### src/rtl/mem_arbiter.sv
// mem_arbiter: round-robin two-port arbiter in front of a single-port synchronous memory.
module mem_arbiter #(
    parameter int DATA_W = 16,
    parameter int ADDR_W = 8
) (
    input  logic              clock,
    input  logic              reset,
    input  logic              req0,
    input  logic              req1,
    input  logic              we0,
    input  logic              we1,
    input  logic [ADDR_W-1:0] addr0,
    input  logic [ADDR_W-1:0] addr1,
    input  logic [DATA_W-1:0] wdata0,
    input  logic [DATA_W-1:0] wdata1,
    output logic              gnt0,
    output logic              gnt1,
    output logic              done0,
    output logic              done1,
    output logic [DATA_W-1:0] rdata0,
    output logic [DATA_W-1:0] rdata1,
    output logic              mem_en,
    output logic              mem_we,
    output logic [ADDR_W-1:0] mem_addr,
    output logic [DATA_W-1:0] mem_wdata,
    input  logic [DATA_W-1:0] mem_rdata,
    output logic              busy
);
    typedef enum logic [1:0] {IDLE, ISSUE, WAIT} state_t;
    state_t state, state_nx;
    logic prio, port, lat_we, win1, start, finish;
    // prio=1 favours port 1 when both request
    assign win1   = req1 & (~req0 | prio);
    assign start  = (state == IDLE) & (req0 | req1);
    assign finish = ((state == ISSUE) & lat_we) | (state == WAIT);
    always_ff @(posedge clock) begin
        if (reset) state <= IDLE;
        else state <= state_nx;
    end
    always_comb begin
        state_nx = IDLE;
        if (state == IDLE) state_nx = (req0 | req1) ? ISSUE : IDLE;
        else if (state == ISSUE) state_nx = lat_we ? IDLE : WAIT;
    end
    always_ff @(posedge clock) begin
        if (reset) begin
            prio      <= 1'b0;
            port      <= 1'b0;
            lat_we    <= 1'b0;
            mem_addr  <= '0;
            mem_wdata <= '0;
            rdata0    <= '0;
            rdata1    <= '0;
            done0     <= 1'b0;
            done1     <= 1'b0;
        end else begin
            done0 <= finish & ~port;
            done1 <= finish & port;
            if (start) begin
                port      <= win1;
                prio      <= ~win1;
                lat_we    <= win1 ? we1 : we0;
                mem_addr  <= win1 ? addr1 : addr0;
                mem_wdata <= win1 ? wdata1 : wdata0;
            end
            if (state == WAIT && port) rdata1 <= mem_rdata;
            if (state == WAIT && !port) rdata0 <= mem_rdata;
        end
    end
    assign gnt0   = (state == ISSUE) & ~port;
    assign gnt1   = (state == ISSUE) & port;
    assign mem_en = state == ISSUE;
    assign mem_we = mem_en & lat_we;
    assign busy   = state != IDLE;
endmodule

### config.mk
export PLATFORM = ihp-sg13g2
export DESIGN_NAME = mem_arbiter
export DESIGN_NICKNAME = d
export VERILOG_FILES = /design/src/rtl/mem_arbiter.sv
export SDC_FILE = /design/constraint.sdc
export NUM_CORES = 1
export LEC_CHECK = 0
export ABC_CLOCK_PERIOD_IN_PS = 2770
export BUFFER_PORTS_ARGS = -buffer_cell sg13g2_buf_2
export CORE_MARGIN = 20
export CORE_UTILIZATION = 53
export DETAILED_ROUTE_END_ITERATION = 12
export PLACE_DENSITY = 0.87
export SLEW_MARGIN = 40
export SYNTH_ARGS = -nofsm -noshare
export SYNTH_HDL_FRONTEND = slang
export SYNTH_SLANG_ARGS = --single-unit
### constraint.sdc
create_clock -name clock -period 2.77 [get_ports clock]
set_clock_uncertainty 0.1 [all_clocks]
set_input_delay 0.1385 -clock clock [delete_from_list [all_inputs] [get_ports clock]]
set_output_delay 0.1385 -clock clock [all_outputs]
set_load 0.05 [all_outputs]
==> results of run 1 <==
## sequential cells by signal, summed over array words and instances (netlist names)
name and cells:
port 1, mem_wdata 16, rdata0 16, done0 1
prio 1, state 2, done1 1, mem_addr 8
lat_we 1, rdata1 16
## cells by family after synthesis
family,count (synthesis),share of synthesized area
simple gates,113,0.177
flops,63,0.595
buf+inv,23,0.0577
other cells,1,0.00140
compound gates,86,0.169
## what timing repair did
action / 4_1_cts / 5_1_grt
endpoints found under the setup margin: 0 / 0
hold buffers: 68 / 0
hold endpoints to repair: 58 / 0
resized for setup: 0 / 0
setup buffers: 0 / 0
## cell usage in the layout (no fill, tap or decap), drive strengths merged
master and instances:
a21oi 60, a22oi 25, and2 5, and3 3, buf 176, dfrbpq 63, dlygate4sd3 68, inv 2
nand2 92, nand2b 2, nor2 5, nor2b 4, nor3 2, o21ai 1, tiehi 63
## final timing paths
kind / start / end / slack (ps) / cells after the start
max: state[0]$_SDFF_PP0_ / mem_addr[3]$_SDFFE_PP0P_ / 560 / 8
min reg2reg: rdata0[0]$_SDFFE_PP0P_ / rdata0[0]$_SDFFE_PP0P_ / 200 / 2
max reg2reg: state[0]$_SDFF_PP0_ / mem_addr[3]$_SDFFE_PP0P_ / 560 / 8
min: req1 / port$_SDFFE_PP0P_ / 160 / 4
## routing by layer
metal   vias up  part of all wire  GRT usage
Metal1     1525                 -          -
Metal3      237              0.39      0.177
Metal4        0             0.097     0.0284
Metal5        -                 0          0
Metal2     1656              0.52      0.351
## critical path: stages, from the launching register on
cell,delay [ps]
dfrbpq_1,220
nor2_2,170
and3_1,260
buf_1,210
buf_1,230
buf_1,230
nand2_1,150
a21oi_1,120
dlygate4sd3_1,400
## cell usage after synthesis
cell type	number
nand2b_2	1
tiehi	1
nor2b_1	2
nand2_2	11
nor2_2	1
a22oi_1	25
a21oi_1	50
nand2_1	81
and3_1	3
inv_1	1
buf_4	1
nand2b_1	1
nor3_1	2
nor2b_2	2
a21oi_2	10
buf_2	7
o21ai_1	1
dfrbpq_1	63
and2_1	5
buf_1	7
nor2_1	4
buf_8	7
## power by group through the flow
| stage | combinational (mW) | clock (mW) | sequential, mW |
|---|---|---|---|
| 2_1_floorplan | 0.114 | 0 | 1.38 |
| 3_3_place_gp | 0.255 | 0 | 1.32 |
| 3_5_place_dp | 0.261 | 0 | 1.32 |
| 4_1_cts | 0.336 | 0.689 | 1.31 |
| 5_1_grt | 0.385 | 0.741 | 1.31 |
| 6_report | 0.370 | 0.707 | 1.31 |
## final cells by class
type                            count  area (µm²)
Clock buffer                       17         392
Timing Repair Buffer              227        2500
Fill cell                         259        1050
Tie cell                           63         457
Sequential cell                    63        3090
Inverter                            1        5.44
Multi-Input combinational cell    199        1800
Clock inverter                      1        5.44
==> results.yml, run 1 <==
run_status:
  status: "finished, violations left"
  violations: "fanout limit"
routing:
  wl_metal4_um: 1830
  vias: 3418
  drcViolationCount: 0
  vias_per_cell: 5.99
  wirelength_um: 18800
  drt_iter0_markers: 480
  wl_metal2_um: 9710
  metal3_length_um: 7240
  wire_per_inst_um: 32.9
  drt.antenna.violating_nets: 0
  drt_first_pass_iters: 5
placement:
  gp_congestion: 0.576
  place_inst: 485
  dpl.hpwl_um: 10400
  dp_slack_ps: 1260
  port_buffers: 132
  postPlaceCellArea_mm2: 0.00674
critical_path:
  startpoint_type: "flop"
  critical_path_class: "reg -> reg"
  worst_ep_arrival_time_ps: 2320
  worstPathRequired_ps: 2880
  critPathMaxFanout: 8
  end_kind: "flop"
power_and_ir_drop:
  power_density_mw_per_mm2: 290
  power.combinational.fraction: 0.155
  p_switching_mw: 0.512
  seqPwrFrac: 0.549
  p_clk_frac: 0.296
  irDropWorstVdd_v: 0.00540
  leakagePower_nw: 150
  p_int_mw: 1.88
  power_mw: 2.39
  p_sw_frac: 0.214
yosys:
  synth.area.top_cells: "dfrbpq_1 59%, nand2_1 11%, a21oi_1 8.7%"
  yosysTopAreaCell: "dfrbpq_1"
  yosysUniqueCellTypes: 22
  postSynthAreaPerCell_um2: 18.1
  yosysWarnings: 1
  ys_seq_area_frac: 0.595
  netlist_instances: 286
  syn_area_mm2: 0.00519
  ys_seq_elements: 63
  synth_top_area_share: 0.595
clocking:
  cts_num_sinks: 63
  cts_buffers: 17
  insertion_delay_ps: 330
  cts_tree: "built"
  cts_max_path_buffers: 2
  cts_root_buf: "buf_4"
  clk_pin_slew_worst_paths_ps: 30
  h-tree-depth: 4
global_routing:
  grt_max_degree: 17
  grt_pass1_vias: 3451
  grt_pass1_wl_um: 27400
  grt_usage: 0.132
  overflow: 0
  antenna_found_initial: 0
timing:
  fin_crit_sh: 0.798
  timing.final.ws_setup_ps: 559
  fin_hold_ws_ps: 160
  clock.fmax_mhz: 452
  slew-limit-headroom: 0.824
  layout_min_cycle_time_ps: 2210
  finalSetupTns_ps: 0
  rsz0062_at_grt: "false"
  max_slew.worst_pin.slew_ps: 442
  setup_viol: 0
  maxSlewViolCount: 0
  drv_fanout: 1
  hold_viol_final: 0
floorplan:
  die_w_um: 139
  start_util: 0.558
  fp.dieH_um: 139
  ios: 133
  dieArea_mm2: 0.0193
  tapCellCount: 0
  num_rows: 25
  coreArea_mm2: 0.00930
worst_hold_path:
  min_path_type: "in -> reg"
finish:
  area_delta_synth_final_pct: 58.9
  final_cell_area_mm2: 0.00825
  finish.utilization: 0.887
  layout.cells.non_filler: 571
  drive_above_1_share: 0.305
  final_nets: 642
  n_antenna_cell: 0
flow_run:
  drv_cap: 0
(Power assumes the default switching activity.)
==> run 2: changes to the inputs <==
--- a/config.mk
+++ b/config.mk
@@ -5,12 +5,12 @@
 export SDC_FILE = /design/constraint.sdc
 export NUM_CORES = 1
 export LEC_CHECK = 0
-export ABC_CLOCK_PERIOD_IN_PS = 2770
+export ABC_CLOCK_PERIOD_IN_PS = 2300
 export BUFFER_PORTS_ARGS = -buffer_cell sg13g2_buf_2
 export CORE_MARGIN = 20
-export CORE_UTILIZATION = 53
+export CORE_UTILIZATION = 49
 export DETAILED_ROUTE_END_ITERATION = 12
-export PLACE_DENSITY = 0.87
+export PLACE_DENSITY = 0.81
 export SLEW_MARGIN = 40
 export SYNTH_ARGS = -nofsm -noshare
 export SYNTH_HDL_FRONTEND = slang
==> constraint.sdc (replaced) <==
create_clock -name clock -period 2.3 [get_ports clock]
set_clock_uncertainty 0.1 [all_clocks]
set_input_delay 0.115 -clock clock [delete_from_list [all_inputs] [get_ports clock]]
set_output_delay 0.115 -clock clock [all_outputs]
set_load 0.05 [all_outputs]
==> run 2 against run 1 <==
Net effect:
- the run still ends with fanout limit unresolved
- critical path type is now in -> reg
- combinational power up 13%
- flip-flop and latch count unchanged
- via count shrank 11%
- non-clock buffer count is 1 higher
- largest cell class unchanged
- largest power group unchanged
- core utilization fell by 6.8 points
==> results.yml, run 2 (same netlist as run 1, synthesis figures left out) <==
timing:
  setup_viol: 0
  max_slew.worst_pin.slew_ps: 342
  rsz0062_at_grt: "false"
  fin_crit_sh: 0.800
  hold_viol_final: 0
  drv_fanout: 1
  clock.fmax_mhz: 544
  layout_min_cycle_time_ps: 1840
  finalSetupTns_ps: 0
  maxSlewViolCount: 0
  timing.final.ws_setup_ps: 461
  slew-limit-headroom: 0.863
clocking:
  cts_num_sinks: 63
  clk_pin_slew_worst_paths_ps: 30
  insertion_delay_ps: 320
  cts_max_path_buffers: 2
  postCtsSetupRepairBufs: 0
  h-tree-depth: 4
  cts_tree: "built"
  cts_buffers: 17
  cts_root_buf: "buf_4"
routing:
  drt.antenna.violating_nets: 0
  wl_metal4_um: 982
  wire_per_inst_um: 26.0
  vias: 3045
  drt_first_pass_iters: 4
  drt_iter0_markers: 264
  metal3_length_um: 5660
  wirelength_um: 14800
  vias_per_cell: 5.32
  wl_metal2_um: 8210
  drcViolationCount: 0
run_status:
  violations: "fanout limit"
  status: "finished, violations left"
finish:
  area_delta_synth_final_pct: 59.2
  final_cell_area_mm2: 0.00826
  drive_above_1_share: 0.304
  reg_top3: "mem_wdata (16), rdata0 (16), rdata1 (16)"
  final_cell_mix: "132 x buf_2, 81 x nand2_1, 69 x dlygate4sd3_1"
  final_common_cell: "buf_2"
  nFillCells: 375
  layout.cells.non_filler: 572
  final_nets: 643
  n_antenna_cell: 0
  finish.utilization: 0.818
critical_path:
  path_delay_family: "buffers and inverters"
  critPathMaxFanout: 8
  cp_slowest_cell: "dlygate4sd3_1"
  worstPathRequired_ps: 2410
  worst_ep_arrival_time_ps: 1940
  r2r_cells: 7
  startpoint_type: "input pin"
  timing.critical_path.depth: 8
  cp_cell_sequence: "dlygate4sd3_1, buf_2, o21ai_1, buf_1, buf_1, a22oi_1, a21oi_1, dlygate4sd3_1"
  critical_path_class: "in -> reg"
  end_kind: "flop"
  crit_buf_inv: 5
  critPathMaxStageDelay_ps: 380
placement:
  dpl.hpwl_um: 10200
  port_buffers: 132
  postPlaceCellArea_mm2: 0.00674
  dp_slack_ps: 933
  gp_congestion: 0.528
  place_inst: 485
power_and_ir_drop:
  irDropWorstVdd_v: 0.00634
  leakagePower_nw: 189
  power_density_mw_per_mm2: 341
floorplan:
  num_rows: 26
  start_util: 0.514
  dieArea_mm2: 0.0204
  ios: 133
  fp.dieH_um: 143
  coreArea_mm2: 0.0101
  tapCellCount: 0
  die_w_um: 143
global_routing:
  antenna_found_initial: 0
  grt_usage: 0.0996
  grt_max_degree: 17
  overflow: 0
  grt_pass1_wl_um: 22100
  grt_pass1_vias: 3113
worst_hold_path:
  min_path_cells: 3
  min_path_type: "in -> reg"
flow_run:
  drv_cap: 0
[run 2: layout make-up]
cell class,count,area (µm²),area share
sequential,63,3090,0.374
timing repair buffer,228,2520,0.305
multi-input combinational,199,1800,0.217
tie,63,457,0.0553
clock buffer,17,392,0.0474
clock inverter,1,5.44,0.000659
inverter,1,5.44,0.000659
[run 2: timing repair]
action,CTS,global route
hold buffers,69,0
hold endpoints to repair,59,0
gates resized for setup,0,0
[run 2: path summary, 6_finish.rpt]
| kind | slack [ps] | endpoint | from |
|---|---|---|---|
| max | 460 | mem_wdata[3]$_SDFFE_PP0P_ | req0 |
| min | 100 | state[0]$_SDFF_PP0_ | req1 |
| max reg2reg | 510 | mem_wdata[3]$_SDFFE_PP0P_ | state[0]$_SDFF_PP0_ |
| min reg2reg | 200 | rdata1[0]$_SDFFE_PP0P_ | rdata1[0]$_SDFFE_PP0P_ |
[run 2: per-layer routing]
| metal | part of all wire | track usage | up-vias |
|---|---|---|---|
| Metal5 | 0 | 0 | - |
| Metal3 | 0.38 | 0.131 | 142 |
| Metal2 | 0.55 | 0.280 | 1378 |
| Metal1 | - | - | 1525 |
| Metal4 | 0.066 | 0.00648 | 0 |
[run 2: where the power goes]
| group | switching (mW) | internal [mW] |
|---|---|---|
| logic | 0.234 | 0.183 |
| clock network | 0.296 | 0.523 |
| registers | 0.0211 | 1.56 |
[run 2: worst register-to-register path, stage by stage, from the launching register on]
cell,delay (ps)
dfrbpq_1,210
nor2_2,130
and3_1,230
buf_1,180
buf_1,210
a22oi_1,130
a21oi_1,100
dlygate4sd3_1,380
[run 2: metrics by stage]
stage	power [mW]	hold slack, ps
floorplan	1.80	114
global placement	1.89	185
detailed placement	1.90	190
CTS	2.81	76.7
global route	2.90	102
finish	2.81	98.6
==> run 3: changes to the inputs <==
--- a/config.mk
+++ b/config.mk
@@ -5,10 +5,11 @@
 export SDC_FILE = /design/constraint.sdc
 export NUM_CORES = 1
 export LEC_CHECK = 0
-export ABC_CLOCK_PERIOD_IN_PS = 2300
+export ABC_AREA = 1
+export ABC_CLOCK_PERIOD_IN_PS = 1750
 export BUFFER_PORTS_ARGS = -buffer_cell sg13g2_buf_2
 export CORE_MARGIN = 20
-export CORE_UTILIZATION = 49
+export CORE_UTILIZATION = 50
 export DETAILED_ROUTE_END_ITERATION = 12
 export PLACE_DENSITY = 0.81
 export SLEW_MARGIN = 40
==> constraint.sdc (replaced) <==
create_clock -name clock -period 1.75 [get_ports clock]
set_clock_uncertainty 0.1 [all_clocks]
set_input_delay 0.0875 -clock clock [delete_from_list [all_inputs] [get_ports clock]]
set_output_delay 0.0875 -clock clock [all_outputs]
set_load 0.05 [all_outputs]
==> run 3 against run 2 <==
Net effect:
- the flow still finishes with violations (fanout limit)
- synthesized cell count up 27%
- sequential share of layout area down 1.6 points
- setup slack worse by 340 ps
- flip-flop and latch count unchanged
- global-route usage up 0.47 points
- wire length up 5.8%
- critical path type is now reg -> reg
- critical endpoint is now mem_wdata[9]$_SDFFE_PP0P_
- largest cell class unchanged
- largest power group unchanged
==> results.yml, run 3 <==
worst_hold_path:
  min_path_type: "in -> reg"
  min_path_cells: 5
routing:
  wire_per_inst_um: 24.0
  drt_first_pass_iters: 4
  metal3_length_um: 5800
  wirelength_um: 15700
  vias: 3305
  wl_metal2_um: 8960
  vias_per_cell: 5.06
  drt.antenna.violating_nets: 0
  drt_iter0_markers: 185
  wl_metal4_um: 932
  drcViolationCount: 0
timing:
  layout_min_cycle_time_ps: 1630
  fin_crit_sh: 0.931
  max_slew.worst_pin.slew_ps: 480
  slew-limit-headroom: 0.808
  clock.fmax_mhz: 614
  finalSetupTns_ps: 0
  drv_fanout: 1
  maxSlewViolCount: 0
  hold_viol_final: 0
  setup_viol: 0
  rsz0062_at_grt: "false"
yosys:
  synth_most_common_cell: "dfrbpq_1"
  synth_top_area_share: 0.568
  yosysTopAreaCell: "dfrbpq_1"
  netlist_instances: 364
  yosysUniqueCellTypes: 15
  synth.area.top_cells: "dfrbpq_1 57%, nand2_1 8.3%, nor2_1 6.8%"
  yosys-top-cells-count: "63 x dfrbpq_1, 62 x nand2_1, 51 x nor2_1, 40 x inv_1, 38 x a21oi_1"
  yosysWarnings: 1
  ys_dominant_reg_cell: "dfrbpq_1"
  postSynthAreaPerCell_um2: 14.9
  syn_area_mm2: 0.00544
  ys_seq_area_frac: 0.568
  ys_seq_elements: 63
critical_path:
  endpoint: "mem_wdata[9]$_SDFFE_PP0P_"
  rrSetupSlack_ps: 120
  critPathMaxFanout: 8
  worstPathRequired_ps: 1860
  end_kind: "flop"
  critical_path_class: "reg -> reg"
  r2r_end: "mem_wdata[9]$_SDFFE_PP0P_"
  r2r_cells: 9
  startpoint: "state[0]$_SDFF_PP0_"
  worst_ep_arrival_time_ps: 1740
  startpoint_type: "flop"
  r2r-start: "state[0]$_SDFF_PP0_"
clocking:
  cts_num_sinks: 63
  cts_buffers: 17
  cts_tree: "built"
  cts_root_buf: "buf_4"
  h-tree-depth: 4
  clk_pin_slew_worst_paths_ps: 30
  insertion_delay_ps: 330
  cts_max_path_buffers: 2
floorplan:
  dieArea_mm2: 0.0208
  num_rows: 26
  fp.dieH_um: 144
  ios: 133
  start_util: 0.534
  die_w_um: 144
  coreArea_mm2: 0.0102
  tapCellCount: 0
placement:
  port_buffers: 132
  dpl.hpwl_um: 10700
  gp_congestion: 0.565
power_and_ir_drop:
  leakagePower_nw: 179
  power_density_mw_per_mm2: 447
  irDropWorstVdd_v: 0.00389
finish:
  drive_above_1_share: 0.242
  finish.utilization: 0.848
  final_nets: 724
  reg_top3: "mem_wdata (16), rdata0 (16), rdata1 (16)"
  n_antenna_cell: 0
  final_common_cell: "buf_2"
  final_cell_mix: "137 x buf_2, 66 x dlygate4sd3_1, 63 x dfrbpq_1, 63 x tiehi, 62 x nand2_1"
  area_delta_synth_final_pct: 58.9
run_status:
  status: "finished, violations left"
  violations: "fanout limit"
global_routing:
  antenna_found_initial: 0
  grt_usage: 0.104
  grt_pass1_wl_um: 24000
  grt_max_degree: 17
  overflow: 0
  grt_pass1_vias: 3395
flow_run:
  drv_cap: 0
[run 3: changes by cell type after synthesis, moves of 19 or more]
cell	before	now
o21ai_1	1	32
nor2_1	4	51
nand3_1	0	25
a22oi_1	25	0
nor2b_1	2	23
nand2_1	81	62
inv_1	1	40
[run 3: stage by stage]
stage	setup WS, ps	total power, mW	area [µm²]	hold slack, ps	instances
4_1_cts	57.0	3.85	8630	3.83	652
6_report	121	3.86	8640	33.6	653
5_1_grt	15.8	3.99	8640	32.1	653
3_3_place_gp	496	2.61	7160	156	568
3_5_place_dp	425	2.62	7160	161	568
2_1_floorplan	236	2.43	5890	86.4	426
[run 3: worst min-delay path by stage]
stage | from | to | slack, ps
floorplan | mem_rdata[1] | rdata1[1]$_SDFFE_PP0P_ | 90
global placement | reset | mem_addr[7]$_SDFFE_PP0P_ | 160
detailed placement | reset | mem_addr[7]$_SDFFE_PP0P_ | 160
CTS | req0 | mem_wdata[2]$_SDFFE_PP0P_ | 4
global route | req0 | mem_wdata[2]$_SDFFE_PP0P_ | 30
finish | req0 | mem_wdata[2]$_SDFFE_PP0P_ | 30
[run 3: layout make-up]
class                           count  area, µm²
Sequential cell                    63       3090
Timing Repair Buffer              230       2520
Multi-Input combinational cell    238       1960
Fill cell                         344       1550
Tie cell                           63        457
Clock buffer                       17        392
Inverter                           41        225
Clock inverter                      1       5.44
[run 3: where the power goes]
group | internal (mW) | switching, mW | total (mW)
registers | 2.06 | 0.0312 | 2.09
logic | 0.302 | 0.383 | 0.685
clock network | 0.689 | 0.396 | 1.09
[run 3: cell families (layout without fill, tap and decap cells)]
group / Yosys count / in the layout / share of synthesized area
flops: 63 / 63 / 0.568
compound gates: 70 / 70 / 0.117
simple gates: 168 / 168 / 0.244
other cells: 1 / 63 / 0.00133
buf+inv: 62 / 289 / 0.0707
[run 3: critical path: stages (launching register included)]
cell	delay, ps
dfrbpq_1	200
nor2_2	100
inv_1	80
nor2_2	140
nand2_2	120
buf_1	170
nor2b_1	100
nor2_1	60
dlygate4sd3_1	380
nor2_1	50
[run 3: what timing repair did]
item	in CTS	in global routing
setup buffers	0	1
endpoints found under the hold margin	63	0
endpoints found under the setup margin	0	21
resized for setup	0	2
hold buffers	66	0
[run 3: layer usage]
| metal | part of all wire | global-route usage |
|---|---|---|
| Metal2 | 0.57 | 0.288 |
| Metal3 | 0.37 | 0.139 |
| Metal4 | 0.059 | 0.0107 |
| Metal5 | 0.000064 | 0 |
